[src/rtl/mfi_ld_check_harness.sv]
// mfi_ld_check_harness
// Retirement checker for the LD instruction on the core's MFI port. Passes the
// stimulus stream and reset through to the core, counts cycles since reset
// release, and compares each qualifying LD retirement against its architectural
// result. check_hit / check_fail are sticky until reset.

module mfi_ld_check_harness #(
    parameter int XLEN        = 32,
    parameter int RADDR_W     = 4,
    parameter int CHECK_LIMIT = 20
) (
    input  logic               clock,
    input  logic               reset_n,
    input  logic               inst_valid,
    input  logic [31:0]        inst,
    output logic               core_reset_n,
    output logic               core_inst_valid,
    output logic [31:0]        core_inst,
    input  logic               mfi_valid,
    input  logic [XLEN-1:0]    mfi_order,
    input  logic [31:0]        mfi_inst,
    input  logic               mfi_trap,
    input  logic [RADDR_W-1:0] mfi_src1_addr,
    input  logic [XLEN-1:0]    mfi_src1_rdata,
    input  logic [RADDR_W-1:0] mfi_src2_addr,
    input  logic [XLEN-1:0]    mfi_src2_rdata,
    input  logic [RADDR_W-1:0] mfi_dest_addr,
    input  logic [XLEN-1:0]    mfi_dest_wdata,
    input  logic [XLEN-1:0]    mfi_pc_rdata,
    input  logic [XLEN-1:0]    mfi_pc_wdata,
    input  logic [XLEN-1:0]    mfi_mem_addr,
    input  logic [XLEN-1:0]    mfi_mem_rdata,
    output logic [7:0]         cycle_reg,
    output logic               check_hit,
    output logic               check_fail
);

    localparam logic [3:0] OP_LD    = 4'b0100;
    localparam logic [7:0] LIMIT    = 8'(CHECK_LIMIT);
    localparam logic [7:0] CYC_MAX  = 8'hFF;

    // Sign-extend the 16-bit LD offset to the datapath width.
    function automatic logic [XLEN-1:0] sext_imm(input logic signed [15:0] imm);
        return {{(XLEN-16){imm[15]}}, imm};
    endfunction

    logic [RADDR_W-1:0] rd_p0;
    logic [RADDR_W-1:0] rs1_p0;
    logic signed [15:0] imm_p0;
    logic [XLEN-1:0]    ea_p0;
    logic [XLEN-1:0]    wdata_exp_p0;
    logic               q_p0;
    logic               err_p0;
    logic [XLEN-1:0]    last_order_p1;

    // rs2 and inst[19:16] carry no meaning for LD.
    logic unused_bits;
    assign unused_bits = ^{mfi_src2_addr, mfi_src2_rdata, mfi_inst[19:16]};

    assign core_reset_n    = reset_n;
    assign core_inst_valid = inst_valid;
    assign core_inst       = inst;

    assign rd_p0  = mfi_inst[27:24];
    assign rs1_p0 = mfi_inst[23:20];
    assign imm_p0 = mfi_inst[15:0];

    // Qualify the retirement and evaluate every LD rule in the same cycle.
    always_comb begin
        q_p0         = mfi_valid & ~mfi_trap & (mfi_inst[31:28] == OP_LD)
                       & (cycle_reg <= LIMIT) & reset_n;
        ea_p0        = mfi_src1_rdata + sext_imm(imm_p0);
        wdata_exp_p0 = (rd_p0 == '0) ? '0 : mfi_mem_rdata;
        err_p0       = (mfi_dest_addr != rd_p0)
                     | (mfi_src1_addr != rs1_p0)
                     | (mfi_mem_addr != ea_p0)
                     | (mfi_dest_wdata != wdata_exp_p0)
                     | (mfi_pc_wdata != mfi_pc_rdata + XLEN'(4))
                     | (check_hit & (mfi_order <= last_order_p1));
    end

    // Cycle counter and sticky verdict flags; reset wins over a same-cycle retirement.
    always_ff @(posedge clock) begin
        if (!reset_n) begin
            cycle_reg  <= '0;
            check_hit  <= 1'b0;
            check_fail <= 1'b0;
        end else begin
            if (cycle_reg != CYC_MAX)
                cycle_reg <= cycle_reg + 8'd1;
            if (q_p0)
                check_hit <= 1'b1;
            if (q_p0 && err_p0)
                check_fail <= 1'b1;
        end
    end

    // Order of the most recent checked retirement; only consulted once check_hit is set.
    always_ff @(posedge clock) begin
        if (q_p0)
            last_order_p1 <= mfi_order;
    end

endmodule

[config.mk]
export PLATFORM = asap7
export DESIGN_NAME = mfi_ld_check_harness
export DESIGN_NICKNAME = d
export VERILOG_FILES = /design/src/rtl/mfi_ld_check_harness.sv
export SDC_FILE = /design/constraint.sdc
export NUM_CORES = 1
export LEC_CHECK = 0
export CAP_MARGIN = 10
export CORE_MARGIN = 0.75
export CORE_UTILIZATION = 50
export CORNER = BC
export DETAILED_ROUTE_END_ITERATION = 6
export DONT_BUFFER_PORTS = 1
export PLACE_DENSITY = 0.68
export SYNTH_ARGS = -nofsm -noshare
export SYNTH_HDL_FRONTEND = slang
export SYNTH_SLANG_ARGS = --single-unit
[constraint.sdc]
# times in ps, capacitances in fF
create_clock -name clock -period 990 [get_ports clock]
set_input_delay 247.5 -clock clock [delete_from_list [all_inputs] [get_ports clock]]
set_output_delay 247.5 -clock clock [all_outputs]
set_load 2 [all_outputs]
# ---- After elaboration in Yosys (flattened, before gate mapping)
# Cells that the tools add are included.
dict set report word_totals {
  out_inout_bits 44
  regBits 42
  elab_cells 30
  in_bits 337
}
dict set report classes {
  n_eq_ne 7
  bitwise 11
  magnitude_cmp 2
  n_reduce_logical 2
  addsub 3
  muxes 1
}
# op count
set op_table {}
lappend op_table {{$ne 32x32->1} 3}
lappend op_table {{$add 32x3->32 const B} 1}
lappend op_table {{$add 32x32->32} 1}
lappend op_table {{$le 32x32->1} 1}
lappend op_table {{$mux 32} 1}
lappend op_table {{$add 8x1->8 const B} 1}
lappend op_table {{$le 8x5->1 const B} 1}
lappend op_table {{$ne 4x4->1} 2}
lappend op_table {{$ne 8x8->1 const B} 1}
lappend op_table {{$and 1x1->1} 5}
lappend op_table {{$or 1x1->1} 5}
lappend op_table {{$eq 4x3->1 const B} 1}
lappend op_table {{$logic_not 4->1} 1}
lappend op_table {{$logic_and 1x1->1} 1}
lappend op_table {{$not 1->1} 1}

# ---- Longest topological paths before layout
# Gate-level depths: netlist of run 1.
dict set report depth {
  depth_word 7
  ltp_mapped 12
  depth_no_buf 12
}

# ---- Least setup slack after synthesis of run 1
# OpenSTA, ideal clock, no wires.
dict set report synth_path {
  path_type {input to register}
  startpoint {input port mfi_pc_rdata[8]}
  endpoint {register check_fail}
  n_path_buf 2
  required_ps 984.4
  arrival_time_ps 538.3
  setup_time_ps 5.6
  slack_ps 446.1
  stages 12
  path_cell_list {BUFx3 AND4x1 AND5x2 BUFx6f AND3x1 XNOR2x2 OR5x1 OR5x1 OR5x1 OR5x1 OR4x1 AND3x2}
}
dict set report synth_between {
  elab_chain_len 5
}
# element line_no
set synth_lines {}
lappend synth_lines {{start: declaration} 29} ;# input logic [XLEN-1:0] mfi_pc_rdata,
lappend synth_lines {{$add 32x3->32} 78} ;# | (mfi_pc_wdata != mfi_pc_rdata + XLEN'(4))
lappend synth_lines {{$ne 32x32->1} 78}
lappend synth_lines {{$or 1x1->1} 78}
lappend synth_lines {{$or 1x1->1} 79} ;# | (check_hit & (mfi_order <= last_order_p1));
lappend synth_lines {{$logic_and 1x1->1} 93} ;# if (q_p0 && err_p0)
lappend synth_lines {{end signal: assignment} 87} ;# check_fail <= 1'b0;
lappend synth_lines {{end signal: assignment} 94} ;# check_fail <= 1'b1;
lappend synth_lines {{end: declaration} 35} ;# output logic check_fail
# Every way passes these cells.
# A chain may end at the register's enable or synchronous reset.

# ---- Worst setup path in the final report of run 1
dict set report layout_path {
  startpoint {input port mfi_inst[15]}
  endpoint {register check_fail}
}
dict set report layout_between {
  elab_chain_len 7
}
# element line_no
set layout_lines {}
lappend layout_lines {{start: declaration} 21} ;# input logic [31:0] mfi_inst,
lappend layout_lines {{$add 32x32->32} 72} ;# ea_p0 = mfi_src1_rdata + sext_imm(imm_p0);
lappend layout_lines {{$ne 32x32->1} 76} ;# | (mfi_mem_addr != ea_p0)
lappend layout_lines {{$or 1x1->1} 76}
lappend layout_lines {{$or 1x1->1} 77} ;# | (mfi_dest_wdata != wdata_exp_p0)
lappend layout_lines {{$or 1x1->1} 78}
lappend layout_lines {{$or 1x1->1} 79}
lappend layout_lines {{$logic_and 1x1->1} 93}
# Every way passes these cells.

==> qor.txt, run 1 <==
outcome - finished, final reports clean
max-cap violations - 0
boundary pin count - 381
Core Area - 214 sq um
# DRC - 0
post-synth net total - 1244
routed wire length - 2400 microns
max_slew headroom - 29.7%
DP Area - 106 sq um
PwrDens - 2470 mW/mm^2
share of post-route cells with drive strength above 1 - 41.6%
Hold Path Class - reg2reg
Post-Syn Area - 108 sq um
largest net degree at the start of global routing - 67
Post-DRT Antenna Nets - 0
Inserted Diodes - 0
Comb pwr share - 54.1%
routed vias/inst - 8.40
CTS tree - done
Synth area leader - XNOR2x2
nets@finish - 1178
synthesized flop and latch total - 42
Critical Path Fanout Max - 39
WP data required - 1032 ps
crit path kind - in2reg
fin area - 106 sq um
dominant synthesized flop cell - DFFHQNx1
Netlist cell types - 42
Final Hold Fails - 0
Die Area - 262 sq um
routability cong. - 0.597
RSZ-0062 raised after global routing - false
max reg flops - 32
Hold Buf Count CTS - 0
Hold WS - 43.0 ps
Setup Skew - 2.64 ps
syn avg cell area - 0.119 sq um
Seq/Total Area, Yosys - 11.3%
clk root buf - BUFx4
Final setup viols - 0
post-CTS resize count - 0
Period minus WS final - 542 ps
Iteration-0 DRC Markers - 152
clock power share - 14.4%
clock buffers created by TritonCTS - 5
Synth area leaders - XNOR2x2 (20%), DFFHQNx1 (11%), NAND2x1 (6.1%)
Net Sw Frac - 31.7%
clock transition at the registers of the reported paths - 20 ps
Site Rows - 54
Layout area overhead - -1.54%
Leak Pwr - 0.0745 uW
vias in the first global route - 7581
final HPWL from detailed placement - 2060 microns
Arrival @ worst endpoint - 583 ps
Yosys Warn Count - 1
Bufs on Longest Clock Path - 2
dpl cells - 941
later-pin clock latency in the skew report - 44 ps
die height - 16.2 microns
crit share post-route - 54.7%
crit path launch type - input port
area fraction of the dominant cell type after synthesis - 20.2%
net switching power - 83.4 uW
Vias - 7967
maximum vdd drop - 1.01 mV
Post-Synthesis Cells - 906
Initial DRT Pass Iterations - 3
number of I/O port buffers - 0
total gr overflow - 0
Sink Count - 42
Fmax - 1850 MHz
sum of negative setup slack - 0 ps
share of power burned in registers - 31.5%
kind of end point of the critical path - flop
Post-CTS Setup Bufs - 0
P_int - 179 uW
Post-synth ARST share - 0%
H-tree levels - 2
Die Width - 16.2 microns
Post-Layout Cell Count - 949
Initial Util - 50.5%
measured slew at the worst slew-check pin - 225 ps
global-route wire length before repair - 3670 microns
average wire per standard cell - 2.53 microns
max-slew violation count - 0
GRT Total Usage - 10.6%
==> critical path, stage by stage <==
cell and delay [ps]:
INVx1 87, AND4x1 46, AO21x1 18, AO22x1 19, AO21x1 25, AOI211x1 19, OR4x1 28, OR5x1 35
OR4x1 24, AND3x2 14
==> power by group through the flow <==
stage,sequential (uW),clock (uW),combinational [uW]
floorplan,84.4,0,144
global placement,85.4,0,142
global route,83.6,39.7,148
detailed placement,85.5,0,142
finish,82.9,37.7,142
CTS,83.0,38.2,143
==> logic make-up (layout without fill, tap and decap cells) <==
logic type               Yosys count  count (layout)  synth area share (%)
buffers and inverters            122              57                  7.19
AO/OA/AOI/OAI                    229             229                  25.0
flip-flops                        42              42                  11.3
XOR/XNOR                         170             170                  25.2
adder cells (fa/ha/maj)           19              19                  2.37
AND/OR/NAND/NOR                  324             324                  28.9
==> final timing paths <==
kind / start / end / slack [ps] / cells after the start
hold / removal: check_hit / check_hit / 43 / 1
hold reg to reg: check_hit / check_hit / 43 / 1
setup / recovery: mfi_inst[15] / check_fail / 448 / 10
setup reg to reg: last_order_p1[23] / check_fail / 687 / 10
==> layout by cell type, fill, tap and decap left out, drive strengths merged, types with 7 or more instances in the layout <==
cell type  synthesis  routed
OA211             25      25
OA21              49      49
AND5              12      12
AOI21             26      26
AND4              22      22
OR5               24      24
INV               48      51
AO32              13      13
DFFHQN            42      42
XOR2              33      33
OR2               15      15
OR3               25      25
AO22               8       8
XNOR2            137     137
AO21              48      48
OR4               28      28
AND3              36      36
AOI211             9       9
NAND2             75      75
OAI21             14      14
AO221             14      14
AND2              48      48
MAJ               18      18
OAI22              7       7
NOR2              31      31
==> metal layers <==
layer / global-route usage (%) / wire length [microns] / vias up
M1: - / - / 3105
M6: 0.0970 / 1 / 0
M7: 0 / 0 / -
M3: 20.4 / 1060 / 605
M4: 6.57 / 347 / 182
M5: 3.84 / 179 / 10
M2: 21.2 / 812 / 4065
==> cell usage after synthesis, drive strengths merged, types with 18 or more instances <==
library cell,instances
XNOR2,137
NAND2,75
BUF,74
OA21,49
AND2,48
AO21,48
INV,48
DFFHQN,42
AND3,36
XOR2,33
NOR2,31
OR4,28
AOI21,26
OA211,25
OR3,25
OR5,24
AND4,22
MAJ,18
==> metrics by stage <==
step	utilization, %	total power [uW]	worst slack (ps)
5_1_grt	49.7	271	442
6_report	49.7	263	448
4_1_cts	49.7	264	466
3_3_place_gp	49.3	227	421
3_5_place_dp	49.3	228	419
2_1_floorplan	-	229	446
==> final cells by class <==
cell class                 instances  area [sq um]
fill                            1168           108
multi-input combinational        742          88.1
sequential                        42          12.2
tap                              108          3.15
inverter                          48          2.10
clock buffer                       5         0.510
clock inverter                     3         0.248
timing repair buffer               1        0.0875
Power figures use the tool's default switching activity.
==> run 2: changes to the inputs <==
==> constraint.sdc (replaced) <==
# times in ps, capacitances in fF
create_clock -name clock -period 514 [get_ports clock]
set_input_delay 128.5 -clock clock [delete_from_list [all_inputs] [get_ports clock]]
set_output_delay 128.5 -clock clock [all_outputs]
set_load 2 [all_outputs]
==> run 2 against run 1 <==
  * Via count decreased by 1.3%
  * First-iteration DRC count increased by 32%
  * Clock skew increased by 0.72 ps
  * Sequential power increased by 93%
  * Critical path type unchanged
==> qor.txt, run 2 (same netlist as run 1, synthesis figures left out) <==
Die Area - 262 sq um
fin area - 107 sq um
Initial Util - 50.5%
Core Area - 214 sq um
H-tree levels - 2
crit path launch type - input port
routed vias/inst - 8.27
Bufs on Longest Clock Path - 2
average wire per standard cell - 2.51 microns
WHS Path Cells - 1
PwrDens - 4800 mW/mm^2
max incr delay on CP - 50 ps
Critical Path Fanout Max - 13
final HPWL from detailed placement - 2050 microns
clock buffers created by TritonCTS - 5
R2R Path End - check_fail
Hold WS - 42.6 ps
measured slew at the worst slew-check pin - 199 ps
routability cong. - 0.601
most frequent cells in the layout - XNOR2x2 (136), NAND2x1 (75), OA21x2 (49)
Initial DRT Pass Iterations - 4
Fmax - 2500 MHz
Hold Path Class - reg2reg
outcome - finished, final reports clean
Final Hold Fails - 0
commonest non-fill, non-tap cell in the layout - XNOR2x2
Arrival @ worst endpoint - 443 ps
fill count - 1151
Hold Buf Count CTS - 0
maximum vdd drop - 2.30 mV
Setup Skew - 3.36 ps
r2r setup slk - 208 ps
R2R depth - 10
clock transition at the registers of the reported paths - 22 ps
later-pin clock latency in the skew report - 45 ps
WHS Endpoint - check_hit
crit share post-route - 77.9%
Layout area overhead - -1.03%
Vias - 7865
max reg flops - 32
crit path kind - in2reg
DP Area - 106 sq um
crit-path cells - AND4x1 -> AND5x2 -> AND4x2 -> XNOR2x2 -> OR4x1 -> OR5x1 -> OR5x1 -> OR5x1 -> OR4x1 -> AND3x2
Final setup viols - 0
share of post-route cells with drive strength above 1 - 41.8%
RSZ-0062 raised after global routing - false
post-CTS resize count - 0
die height - 16.2 microns
max-slew violation count - 0
Sink Count - 42
min-delay src - check_hit
# DRC - 0
vias in the first global route - 7453
clk root buf - BUFx4
Die Width - 16.2 microns
r2r startpoint - last_order_p1[23]
WP data required - 557 ps
largest net degree at the start of global routing - 62
Period minus WS final - 401 ps
total gr overflow - 0
number of I/O port buffers - 0
CTS tree - done
max_slew headroom - 37.7%
global-route wire length before repair - 3670 microns
Inserted Diodes - 0
boundary pin count - 381
Post-CTS Setup Bufs - 0
CP dominant cell by count - OR5x1
Leak Pwr - 0.0750 uW
Iteration-0 DRC Markers - 201
Site Rows - 54
Post-DRT Antenna Nets - 0
routed wire length - 2390 microns
max-cap violations - 0
sum of negative setup slack - 0 ps
kind of end point of the critical path - flop
GRT Total Usage - 10.7%
nets@finish - 1180
slowest stage cell, crit path - AND5x2
[run 2: how the worst max path moves through the flow]
stage / from / end / slack, ps / depth (start not counted)
2_1_floorplan: mfi_pc_rdata[8] / check_fail / 89 / 12
3_3_place_gp: mfi_pc_rdata[5] / check_fail / 66 / 10
3_5_place_dp: mfi_pc_rdata[5] / check_fail / 64 / 10
4_1_cts: mfi_pc_rdata[5] / check_fail / 114 / 10
5_1_grt: mfi_pc_rdata[4] / check_fail / 108 / 10
6_report: mfi_pc_rdata[4] / check_fail / 113 / 10
[run 2: routing by layer]
layer	global-route usage (%)	routed length, microns	up-vias
M1	-	-	3108
M2	21.2	804	4021
M3	20.4	1050	543
M4	7.20	361	183
M5	3.66	175	10
M6	0.0970	1	0
M7	0	0	-
[run 2: final cells by class]
cell class	instances	area [sq um]	area share (%)
tap	108	3.15	2.94
multi-input combinational	742	88.1	82.3
timing repair buffer	3	0.321	0.300
inverter	48	2.10	1.96
clock buffer	5	0.510	0.477
sequential	42	12.2	11.5
clock inverter	3	0.569	0.532
[run 2: report_power, final]
group	leakage, uW	total (uW)	switching (uW)	internal (uW)
logic	0.0685	274	98.8	175
clock network	0.000676	80.0	50.5	29.5
registers	0.00587	160	16.4	143
total	0.0750	514	166	348
[run 2: critical path: cells and delay by family]
kind | cells | cell delay, ps
and+or+nand+nor | 9 | 284
xor gates and xnor gates | 1 | 26
[run 2: per-stage QoR]
stage | setup WS, ps | cells | utilization [%] | total power (uW)
floorplan | 89.1 | 906 | - | 440
global placement | 65.7 | 943 | 49.4 | 437
detailed placement | 64.4 | 943 | 49.4 | 438
CTS | 114 | 951 | 49.9 | 515
global route | 108 | 951 | 49.9 | 531
finish | 113 | 951 | 49.9 | 514
